### config.mk
export PLATFORM = ihp-sg13g2
export DESIGN_NAME = mmcm0_rst_ctrl
export DESIGN_NICKNAME = d
export VERILOG_FILES = /design/src/rtl/mmcm0_rst_ctrl.sv
export SDC_FILE = /design/constraint.sdc
export NUM_CORES = 1
export LEC_CHECK = 0
export BUFFER_PORTS_ARGS = -buffer_cell sg13g2_buf_1
export CORE_ASPECT_RATIO = 2
export CORE_MARGIN = 24
export CORE_UTILIZATION = 40
export DETAILED_ROUTE_END_ITERATION = 8
export PLACE_DENSITY_LB_ADDON = 0.15
export SLEW_MARGIN = 20
export SYNTH_ARGS = -nofsm -noshare
export SYNTH_HDL_FRONTEND = slang
export SYNTH_SLANG_ARGS = --single-unit
### constraint.sdc
create_clock -name clk_in0 -period 1.45 [get_ports clk_in0]
set_input_delay 0.29 -clock clk_in0 [delete_from_list [all_inputs] [get_ports clk_in0]]
set_output_delay 0.29 -clock clk_in0 [all_outputs]
set_load 0.005 [all_outputs]
### src/rtl/mmcm0_rst_ctrl.sv
// MMCM reset sequencer: pulses the MMCM reset, waits for lock with timeout and retry,
// qualifies lock stability, then releases the downstream reset and watches for lock loss.
module mmcm0_rst_ctrl #(
    parameter int unsigned RST_PULSE_CYC    = 16,
    parameter int unsigned LOCK_TIMEOUT_CYC = 50000,
    parameter int unsigned LOCK_STABLE_CYC  = 1024,
    parameter int unsigned MAX_RETRY        = 7,
    parameter int unsigned CNT_W            = 16
) (
    input  logic       clk_in0,
    input  logic       reset_n,
    input  logic       locked,
    input  logic       relock_req,
    output logic       mmcm_reset,
    output logic       sys_rst_n,
    output logic       fail,
    output logic [2:0] state,
    output logic [7:0] retry_cnt,
    output logic [7:0] lost_cnt
);

    typedef enum logic [2:0] {
        StRstPulse = 3'd0,
        StWaitLock = 3'd1,
        StStable   = 3'd2,
        StRun      = 3'd3,
        StFail     = 3'd4
    } state_e;

    localparam logic [CNT_W-1:0] PulseLast   = CNT_W'(RST_PULSE_CYC - 1);
    localparam logic [CNT_W-1:0] TimeoutLast = CNT_W'(LOCK_TIMEOUT_CYC - 1);
    localparam logic [CNT_W-1:0] StableLast  = CNT_W'(LOCK_STABLE_CYC - 1);
    localparam logic [7:0]       RetryMax    = 8'(MAX_RETRY);

    state_e           state_q, state_d;
    logic [CNT_W-1:0] cnt_q, cnt_d;
    logic [7:0]       retry_q, retry_d;
    logic [7:0]       lost_q, lost_d;
    logic             sync1_q, locked_s_q;
    logic             mmcm_reset_q, mmcm_reset_d;
    logic             sys_rst_n_q, sys_rst_n_d;
    logic             fail_q, fail_d;
    logic             restart;
    logic             attempt_fail;

    // State register, synchroniser and registered outputs.
    always_ff @(posedge clk_in0 or negedge reset_n) begin
        if (!reset_n) begin
            state_q      <= StRstPulse;
            cnt_q        <= '0;
            retry_q      <= '0;
            lost_q       <= '0;
            sync1_q      <= 1'b0;
            locked_s_q   <= 1'b0;
            mmcm_reset_q <= 1'b1;
            sys_rst_n_q  <= 1'b0;
            fail_q       <= 1'b0;
        end else begin
            state_q      <= state_d;
            cnt_q        <= cnt_d;
            retry_q      <= retry_d;
            lost_q       <= lost_d;
            sync1_q      <= locked;
            locked_s_q   <= sync1_q;
            mmcm_reset_q <= mmcm_reset_d;
            sys_rst_n_q  <= sys_rst_n_d;
            fail_q       <= fail_d;
        end
    end

    // Next-state, retry/loss bookkeeping and phase counter.
    always_comb begin
        state_d      = state_q;
        retry_d      = retry_q;
        lost_d       = lost_q;
        restart      = 1'b0;
        attempt_fail = 1'b0;
        if (relock_req) begin
            state_d = StRstPulse;
            restart = 1'b1;
            if (state_q == StFail) retry_d = '0;
        end else begin
            case (state_q)
                StRstPulse: if (cnt_q == PulseLast) state_d = StWaitLock;
                StWaitLock: begin
                    if (locked_s_q)                 state_d = StStable;
                    else if (cnt_q == TimeoutLast)  attempt_fail = 1'b1;
                end
                StStable: begin
                    if (!locked_s_q) begin
                        attempt_fail = 1'b1;
                    end else if (cnt_q == StableLast) begin
                        state_d = StRun;
                        retry_d = '0;
                    end
                end
                StRun: begin
                    if (!locked_s_q) begin
                        state_d = StRstPulse;
                        if (lost_q != 8'hff) lost_d = lost_q + 8'd1;
                    end
                end
                StFail:  state_d = StFail;
                default: state_d = StRstPulse;
            endcase
        end

        if (attempt_fail) begin
            if (retry_q == RetryMax) begin
                state_d = StFail;
            end else begin
                state_d = StRstPulse;
                retry_d = retry_q + 8'd1;
            end
        end

        // Counter restarts on any state entry, including a relock from RST_PULSE itself.
        if (restart || (state_d != state_q)) begin
            cnt_d = '0;
        end else if (state_q inside {StRstPulse, StWaitLock, StStable}) begin
            cnt_d = cnt_q + CNT_W'(1);
        end else begin
            cnt_d = cnt_q;
        end
    end

    // Outputs are decoded from the next state so they change on the entry edge.
    always_comb begin
        mmcm_reset_d = state_d inside {StRstPulse, StFail};
        sys_rst_n_d  = (state_d == StRun);
        fail_d       = (state_d == StFail);
    end

    assign mmcm_reset = mmcm_reset_q;
    assign sys_rst_n  = sys_rst_n_q;
    assign fail       = fail_q;
    assign state      = state_q;
    assign retry_cnt  = retry_q;
    assign lost_cnt   = lost_q;

endmodule
==> out/results.md, run 1 <==
### Critical path
* 5 — biggest fanout along the worst timing path
* sg13g2_dfrbpq_1 — cell with the biggest individual delay on the critical path
* 0.26 ns — worst stage delay on the critical path
* register — kind of start point of the critical path
* sg13g2_nand4_1 — dominant cell type by count on the critical path
* 1.45 ns — critical path arrival
* reg2reg — worst setup path category
* register — element type at the critical path end
* 0.11 ns — slack of the worst reg-to-reg path
* 1.56 ns — required time of the worst setup path
* nand4_1 > nor3_2 > buf_1 > nand4_1 > xor2_1 > nor2_2 — ordered cell list for the critical path

### Global routing
* 9 — maximum number of pins on one net before global-route repair
* 10300 µm — first-pass GRT wire length
* 0 — remaining global-route overflow
* 4.49% — gr usage total
* 0 — antenna violations before repair
* 1623 — number of global-route vias before repair

### Placed design
* 5200 µm — detailed placer's ending HPWL
* 25 — quantity of I/O buffers inserted on ports
* 0.496 — routability-driven placement congestion ratio

### Floorplan
* 21600 µm² — Total Die Area
* 0 — Well Taps
* 117 µm — Die W
* 35 — standard-cell rows
* 185 µm — height of the die
* 26 — boundary pin count
* 41.6% — starting utilization of the core area
* 9080 µm² — core region area

### Clock network
* 0.23 ns — insertion delay to the later sink of the worst-skew pair
* 0.04 ns — Clock transition at path regs
* sg13g2_buf_4 — root buffer cell
* done — CTS tree
* 39 — number of sinks handled by clock tree synthesis
* 2 — maximum buffer depth of the clock tree
* 9 — number of buffers added by the clock tree synthesis step
* 3 — CTS H-Tree Depth

### Timing
* 88.1% — headroom to the max-slew limit
* 0 — pins over their fanout limit
* 0 — max-slew violation count
* 745 MHz — maximum frequency from static timing analysis
* 0 ns — final sum of negative setup slack
* 0.298 ns — Worst-Margin Slew
* 0 — final number of hold-violating endpoints
* 0 — number of setup violations in the final report
* false — setup repair after global routing missed its margin
* 1.34 ns — time the final worst path needs with I/O delays and setup
* 92.5% — crit share post-route
* 0.00411 ns — setup clock skew after layout

### Power
* 319 nW — leakage dissipation
* 518 nW/µm² — power density over the cells
* 6.88 mV — peak supply drop
* 0.00215 W — power consumption

### Synth
* simple AND/OR/NAND/NOR gates — combinational family with the most area after synthesis
* 3780 µm² — total standard cell area after synthesis
* 1 — Ys Warns
* sg13g2_dfrbpq_1 — post-synthesis cell type with the largest combined area
* 219 — number of nets in the synthesized netlist
* 0% — proportion of synthesized area in mux cells
* 31 — post-synth cell types
* 17.6 µm² — post-synthesis average cell area
* 50.6% — proportion of netlist area held by the largest area contributor
* 215 — synthesized instance count
* sg13g2_dfrbpq_1 (51%), sg13g2_xor2_1 (6.5%), sg13g2_nand2_1 (3.8%) — cells taking the most area after synthesis
* 8.84% — fraction of synthesized cell area in xor and xnor cells
* 28.8% — simple logic cell fraction of the synthesized area
* 7.49% — fraction of the mapped netlist area in compound gates
* 39 — number of synthesized register bits
* 50.6% — sequential fraction of the synthesis area

### Detailed routing
* 0 — drc violations
* 1619 — total via count in the routed design
* 6.11 — DR vias/cell
* 4 — number of detailed-routing iterations run before antenna repair
* 0 — Post-DRT Antenna Nets
* 84 — initial DRC count
* 24.6 µm — per-cell routed wire length
* 6530 µm — total length of routed wires

### Cells and area
* 11.3% — share of layout cells above drive strength 1
* sg13g2_buf_1 — most common cell after layout, fill and taps aside
* 270 — Net count, final
* 9.65% — area growth from synthesis to layout
* 0 — number of diodes added for antenna fixing
* sg13g2_buf_1 (42), sg13g2_dfrbpq_1 (39), sg13g2_nand2_1 (20) — most used cells in the layout excluding fill and tap cells

### Run
* 0 — Max Cap Viol

### Outcome
* finished clean — outcome

### Worst hold path
* in2reg — worst hold-check path type

[cell families (layout without fill, tap and decap cells)]
| kind of cell | Yosys count | after routing |
|---|---|---|
| buf+inv | 12 | 62 |
| xor+xnor | 23 | 23 |
| flops | 39 | 39 |
| compound gates | 29 | 29 |
| simple gates | 112 | 112 |
[metal layers]
| layer | wire, µm | global-route usage, % |
|---|---|---|
| Metal4 | 188 | 0.155 |
| Metal5 | 0 | 0 |
| Metal2 | 4040 | 13.4 |
| Metal3 | 2290 | 5.56 |
[final timing paths]
| path | cells after the start | end | start |
|---|---|---|---|
| max in group asynchronous | 3 | cnt_q[1] | reset_n |
| min in group asynchronous | 1 | retry_cnt[1] | reset_n |
| worst min-delay path | 1 | sync1_q | locked |
| worst min register to register | 0 | locked_s_q | sync1_q |
| worst max-delay path | 6 | cnt_q[12] | cnt_q[6] |
| worst max register to register | 6 | cnt_q[12] | cnt_q[6] |
[where the power goes]
| part | internal [W] | switching (W) | total (W) |
|---|---|---|---|
| Clock | 0.000229 | 0.000235 | 0.000465 |
| Sequential | 0.00151 | 0.0000406 | 0.00155 |
| Combinational | 0.0000541 | 0.0000758 | 0.000130 |
[what timing repair did]
action                                  4_1_cts  5_1_grt
endpoints found under the setup margin        0        3
setup buffers                                 0        2
hold buffers                                  0        0
gates resized for setup                       0        3
[worst max-delay path, delay by kind of cell, from the launching register on]
kind	cells	cell delay [ns]
AND/OR/NAND/NOR	4	0.66
buffers and inverters	1	0.16
flip-flops	1	0.26
XOR/XNOR	1	0.14
[cell usage after synthesis (all sizes together)]
library cell	count
xnor2	6
dfrbpq	39
nand4	8
nor2	26
nand3	14
xor2	17
or3	3
and2	3
and3	3
and4	1
buf	8
a21o	4
a21oi	14
inv	4
or2	2
nor3	10
nand2b	4
nand2	20
o21ai	11
nand3b	1
nor2b	4
nor4	7
or4	6
[flip-flops by register name, summed over array words and instances, names as in the netlist]
| name | flops |
|---|---|
| cnt_q | 16 |
| fail | 1 |
| locked_s_q | 1 |
| lost_cnt | 8 |
| mmcm_reset | 1 |
| retry_cnt | 8 |
| state | 2 |
| sync1_q | 1 |
| sys_rst_n | 1 |
[final cells by class]
type                            instances  area [µm²]
Clock buffer                            9         131
Clock inverter                          1        5.44
Fill cell                             572        4940
Inverter                                4        21.8
Multi-Input combinational cell        164        1710
Sequential cell                        39        1910
Timing Repair Buffer                   48         365
[per-stage QoR]
stage | std cells | util, % | cell area [µm²] | setup WS, ns | hold WS, ns
after global routing | 265 | 45.6 | 4140 | 0.00969 | 0.112
final | 265 | 45.6 | 4140 | 0.108 | 0.141
after global placement | 253 | 43.9 | 3980 | 0.150 | 0.184
after floorplan | 215 | - | 3780 | 0.219 | 0.184
after detailed placement | 253 | 43.9 | 3980 | 0.121 | 0.186
after CTS | 263 | 45.4 | 4120 | 0.102 | 0.129
No activity file was read; power rests on OpenSTA's default activity.
==> run 2, diff against run 1 <==
--- a/config.mk
+++ b/config.mk
@@ -9,8 +9,10 @@
 export CORE_ASPECT_RATIO = 2
 export CORE_MARGIN = 24
 export CORE_UTILIZATION = 40
+export CTS_BUF_LIST = sg13g2_buf_16
 export DETAILED_ROUTE_END_ITERATION = 8
 export PLACE_DENSITY_LB_ADDON = 0.15
+export REMOVE_ABC_BUFFERS = 1
 export SLEW_MARGIN = 20
 export SYNTH_ARGS = -nofsm -noshare
 export SYNTH_HDL_FRONTEND = slang
==> out/results.md, run 2 (synthesis gave the netlist of run 1 again) <==
### Timing
* 737 MHz — maximum frequency from static timing analysis
* 0 ns — final sum of negative setup slack
* 93.6% — crit share post-route
* 0 — max-slew violation count
* 0 — final number of hold-violating endpoints
* 1.36 ns — time the final worst path needs with I/O delays and setup
* 0 — pins over their fanout limit
* false — setup repair after global routing missed its margin
* 86.5% — headroom to the max-slew limit
* 0.339 ns — Worst-Margin Slew
* 0.00277 ns — setup clock skew after layout
* 0 — number of setup violations in the final report

### Cells and area
* cnt_q — register containing the most flip-flops in the final layout
* 18.3% — area growth from synthesis to layout
* 16 — flip-flop count of the largest register after layout
* 10.5% — share of layout cells above drive strength 1
* 0 — number of diodes added for antenna fixing
* sg13g2_buf_1 — most common cell after layout, fill and taps aside
* 272 — Net count, final
* 4470 µm² — Finished Cell Area
* sg13g2_buf_1 (45), sg13g2_dfrbpq_1 (39), sg13g2_nand2_1 (20) — most used cells in the layout excluding fill and tap cells
* 267 — post-route insts no fill
* 546 — Filler Cell Count

### Floorplan
* 41.6% — starting utilization of the core area
* 9080 µm² — core region area
* 185 µm — height of the die
* 0 — Well Taps
* 117 µm — Die W
* 21600 µm² — Total Die Area
* 35 — standard-cell rows
* 26 — boundary pin count

### Critical path
* 1.49 ns — required time of the worst setup path
* 6 — biggest fanout along the worst timing path
* reg2reg — worst setup path category
* register — element type at the critical path end
* register — kind of start point of the critical path
* 0.09 ns — slack of the worst reg-to-reg path
* 1.40 ns — critical path arrival

### Placed design
* 0.486 — routability-driven placement congestion ratio
* 5340 µm — detailed placer's ending HPWL
* 4050 µm² — Placement Cell Area
* 257 — placed cells
* 25 — quantity of I/O buffers inserted on ports

### Detailed routing
* 80 — initial DRC count
* 4 — number of detailed-routing iterations run before antenna repair
* 1651 — total via count in the routed design
* 6640 µm — total length of routed wires
* 6.18 — DR vias/cell
* 4070 µm — WL Metal2
* 286 µm — DR WL Metal4
* 0 — drc violations
* 2280 µm — Metal3 Wirelength
* 24.9 µm — per-cell routed wire length
* 0 — Post-DRT Antenna Nets

### Run
* 0 — Max Cap Viol

### Power
* 0.000449 W — Net Switching
* 310 nW — leakage dissipation
* 0.00248 W — internal power
* 4.7% — combinational share of power
* 42.1% — part of the total power dissipated in the clock network
* 655 nW/µm² — power density over the cells
* 7.48 mV — peak supply drop
* 53.2% — sequential share of power
* 15.4% — net switching fraction of the power

### Clock network
* 0 — post-cts sizing count
* 9 — number of buffers added by the clock tree synthesis step
* 2 — maximum buffer depth of the clock tree
* sg13g2_buf_16 — root buffer cell
* 3 — CTS H-Tree Depth
* 0 — postcts setup bufs
* done — CTS tree
* 39 — number of sinks handled by clock tree synthesis
* 0.16 ns — insertion delay to the later sink of the worst-skew pair
* 0 — hold_buf cts
* 0.02 ns — Clock transition at path regs

### Outcome
* finished clean — outcome

### Global routing
* 0 — remaining global-route overflow
* 4.58% — gr usage total
* 10500 µm — first-pass GRT wire length
* 1647 — number of global-route vias before repair
* 0 — antenna violations before repair
* 9 — maximum number of pins on one net before global-route repair

### Worst hold path
* reg2reg — worst hold-check path type

## run 2: cell types whose count changed in the layout (fill, tap and decap cells not counted)
cell | before | now
sg13g2_buf_2 | 5 | 2
sg13g2_nor2b_2 | 1 | 0
sg13g2_buf_8 | 0 | 3
sg13g2_buf_16 | 0 | 9
sg13g2_buf_1 | 42 | 45
sg13g2_buf_4 | 10 | 0
sg13g2_nor2b_1 | 3 | 4
## run 2: power groups by stage
stage	registers [W]	clock network (W)	logic (W)
floorplan	0.00156	0	0.0000614
global placement	0.00157	0	0.000140
detailed placement	0.00157	0	0.000141
CTS	0.00156	0.00126	0.000142
global route	0.00157	0.00130	0.000157
finish	0.00156	0.00123	0.000137
## run 2: final timing paths
| kind | start | end | cells past startpoint |
|---|---|---|---|
| hold / removal | sync1_q | locked_s_q | 0 |
| hold reg to reg | sync1_q | locked_s_q | 0 |
| setup reg to reg | cnt_q[2] | cnt_q[8] | 7 |
| setup / recovery | cnt_q[2] | cnt_q[8] | 7 |
| max in group asynchronous | reset_n | retry_cnt[5] | 2 |
| min in group asynchronous | reset_n | cnt_q[10] | 1 |
## run 2: worst max-delay path, stage by stage (launching register included)
cell and delay [ns]:
sg13g2_dfrbpq_1 0.20, sg13g2_nand4_1 0.17, sg13g2_buf_8 0.13, sg13g2_nor4_1 0.24
sg13g2_nand2_1 0.16, sg13g2_nand4_1 0.16, sg13g2_buf_1 0.14, sg13g2_nor2_2 0.05
## run 2: stage by stage
stage,hold slack [ns],power (W),util [%],setup slack (ns)
floorplan,0.184,0.00162,-,-0.0536
global placement,0.185,0.00171,44.6,0.0370
detailed placement,0.188,0.00171,44.6,0.0482
CTS,0.192,0.00296,49.2,0.103
global route,0.193,0.00302,49.2,0.00563
finish,0.192,0.00293,49.2,0.0923
## run 2: area by class of cell
class                           instances  area [µm²]  area share, %
Sequential cell                        39        1910           42.8
Multi-Input combinational cell        164        1710           38.2
Timing Repair Buffer                   50         415           9.30
Clock buffer                            9         408           9.14
Inverter                                4        21.8          0.487
Clock inverter                          1        5.44          0.122
## run 2: per-layer routing
metal	track usage (%)	part of all wire [%]	up-vias
Metal5	0	0	-
Metal4	0	4.3	0
Metal3	5.41	34	37
Metal2	14.1	61	721
Metal1	-	-	893
==> run 3, diff against run 2 <==
--- a/config.mk
+++ b/config.mk
@@ -9,7 +9,7 @@
 export CORE_ASPECT_RATIO = 2
 export CORE_MARGIN = 24
 export CORE_UTILIZATION = 40
-export CTS_BUF_LIST = sg13g2_buf_16
+export CTS_BUF_LIST = sg13g2_buf_4 sg13g2_buf_8
 export DETAILED_ROUTE_END_ITERATION = 8
 export PLACE_DENSITY_LB_ADDON = 0.15
 export REMOVE_ABC_BUFFERS = 1
==> out/results.md, run 3 (synthesis gave the netlist of run 1 again) <==
### Global routing
* 0 — remaining global-route overflow
* 1636 — number of global-route vias before repair
* 9 — maximum number of pins on one net before global-route repair
* 10500 µm — first-pass GRT wire length
* 0 — antenna violations before repair
* 4.61% — gr usage total

### Critical path
* 6 — biggest fanout along the worst timing path
* 7 — number of cells traversed by the worst register-to-register path
* 1.57 ns — required time of the worst setup path
* 1.47 ns — critical path arrival
* reg2reg — worst setup path category
* cnt_q[2] — worst r2r src
* 0.1 ns — slack of the worst reg-to-reg path
* register — element type at the critical path end
* register — kind of start point of the critical path
* cnt_q[8] — Reg-to-Reg End

### Worst hold path
* 1 — Hold Path Cell Cnt
* sync1_q — worst hold path endpoint
* in2reg — worst hold-check path type
* locked — start point of the worst hold path

### Timing
* 0 — number of setup violations in the final report
* 1.35 ns — time the final worst path needs with I/O delays and setup
* 86.8% — headroom to the max-slew limit
* 0 — max-slew violation count
* 0.00265 ns — setup clock skew after layout
* 93.4% — crit share post-route
* false — setup repair after global routing missed its margin
* 0 — final number of hold-violating endpoints
* 0.0962 ns — post-route worst setup slack
* 0.330 ns — Worst-Margin Slew
* 739 MHz — maximum frequency from static timing analysis
* 0 — pins over their fanout limit

### Power
* 6.4% — combinational share of power
* 0.000351 W — Net Switching
* 21.4% — part of the total power dissipated in the clock network
* 4.09 mV — peak supply drop
* 512 nW/µm² — power density over the cells
* 16.3% — net switching fraction of the power
* 0.00180 W — internal power
* 318 nW — leakage dissipation
* 72.2% — sequential share of power

### Placed design
* 0.0482 ns — Setup WS pre-CTS
* 4050 µm² — Placement Cell Area
* 0.486 — routability-driven placement congestion ratio
* 5340 µm — detailed placer's ending HPWL
* 25 — quantity of I/O buffers inserted on ports

### Clock network
* 0 — hold_buf cts
* 0.23 ns — insertion delay to the later sink of the worst-skew pair
* sg13g2_buf_4 — root buffer cell
* 9 — number of buffers added by the clock tree synthesis step
* 0.04 ns — Clock transition at path regs
* 39 — number of sinks handled by clock tree synthesis
* 2 — maximum buffer depth of the clock tree
* 3 — CTS H-Tree Depth
* done — CTS tree

### Cells and area
* 16 — flip-flop count of the largest register after layout
* 11.1% — area growth from synthesis to layout
* sg13g2_buf_1 (46), sg13g2_dfrbpq_1 (39), sg13g2_nand2_1 (20) — most used cells in the layout excluding fill and tap cells
* sg13g2_buf_1 — most common cell after layout, fill and taps aside
* cnt_q — register containing the most flip-flops in the final layout
* 10.4% — share of layout cells above drive strength 1
* 0 — number of diodes added for antenna fixing
* 273 — Net count, final
* 4200 µm² — Finished Cell Area

### Detailed routing
* 4340 µm — WL Metal2
* 114 µm — DR WL Metal4
* 6730 µm — total length of routed wires
* 2270 µm — Metal3 Wirelength
* 4 — number of detailed-routing iterations run before antenna repair
* Metal4 — DR top layer
* 0 — drc violations
* 75 — initial DRC count
* 0 — Post-DRT Antenna Nets
* 6.10 — DR vias/cell
* 25.1 µm — per-cell routed wire length
* 1636 — total via count in the routed design

### Floorplan
* 35 — standard-cell rows
* 117 µm — Die W
* 9080 µm² — core region area
* 21600 µm² — Total Die Area
* 185 µm — height of the die
* 26 — boundary pin count
* 41.6% — starting utilization of the core area
* 0 — Well Taps

### Run
* 0 — Max Cap Viol

### Outcome
* finished clean — outcome

run 3: power groups by stage:
stage / Sequential, W / Clock [W] / Combinational (W)
2_1_floorplan: 0.00156 / 0 / 0.0000614
3_3_place_gp: 0.00157 / 0 / 0.000140
3_5_place_dp: 0.00157 / 0 / 0.000141
4_1_cts: 0.00155 / 0.000475 / 0.000142
5_1_grt: 0.00156 / 0.000522 / 0.000157
6_report: 0.00155 / 0.000459 / 0.000138
run 3: worst max path at each step:
stage          startpoint           to  slack [ns]  cells past startpoint
2_1_floorplan        fail     cnt_q[0]       -0.05                      5
3_3_place_gp   relock_req  lost_cnt[5]        0.04                      6
3_5_place_dp   relock_req  lost_cnt[5]        0.05                      6
4_1_cts          cnt_q[2]     cnt_q[8]        0.09                      7
5_1_grt          cnt_q[2]     cnt_q[8]        0.01                      7
6_report         cnt_q[2]     cnt_q[8]         0.1                      7
run 3: repair_timing:
action,in CTS,in global routing
hold endpoints to repair,0,0
gates resized for setup,0,0
endpoints found under the setup margin,0,1
setup buffers,0,1
run 3: final cells by class:
type                            instances  area, µm²
Fill cell                             565       4880
Sequential cell                        39       1910
Multi-Input combinational cell        164       1710
Timing Repair Buffer                   51        423
Clock buffer                            9        131
Inverter                                4       21.8
Clock inverter                          1       5.44
run 3: through the flow:
stage / TNS (ns) / hold slack (ns) / util, % / power, W / std cells
floorplan: -0.694 / 0.184 / - / 0.00162 / 207
global placement: 0 / 0.185 / 44.6 / 0.00171 / 257
detailed placement: 0 / 0.188 / 44.6 / 0.00171 / 257
CTS: 0 / 0.128 / 46.1 / 0.00217 / 267
global route: 0 / 0.111 / 46.2 / 0.00224 / 268
finish: 0 / 0.136 / 46.2 / 0.00215 / 268
run 3: worst max-delay path, cell delays in order (launching register included):
cell	delay [ns]
sg13g2_dfrbpq_1	0.21
sg13g2_nand4_1	0.17
sg13g2_buf_8	0.13
sg13g2_nor4_1	0.24
sg13g2_nand2_1	0.15
sg13g2_nand4_1	0.16
sg13g2_buf_1	0.14
sg13g2_nor2_2	0.05
run 3: routing by layer:
layer / up-vias / track usage, %
Metal1: 890 / -
Metal2: 719 / 14.0
Metal3: 27 / 5.58
Metal4: 0 / 0
Metal5: - / 0
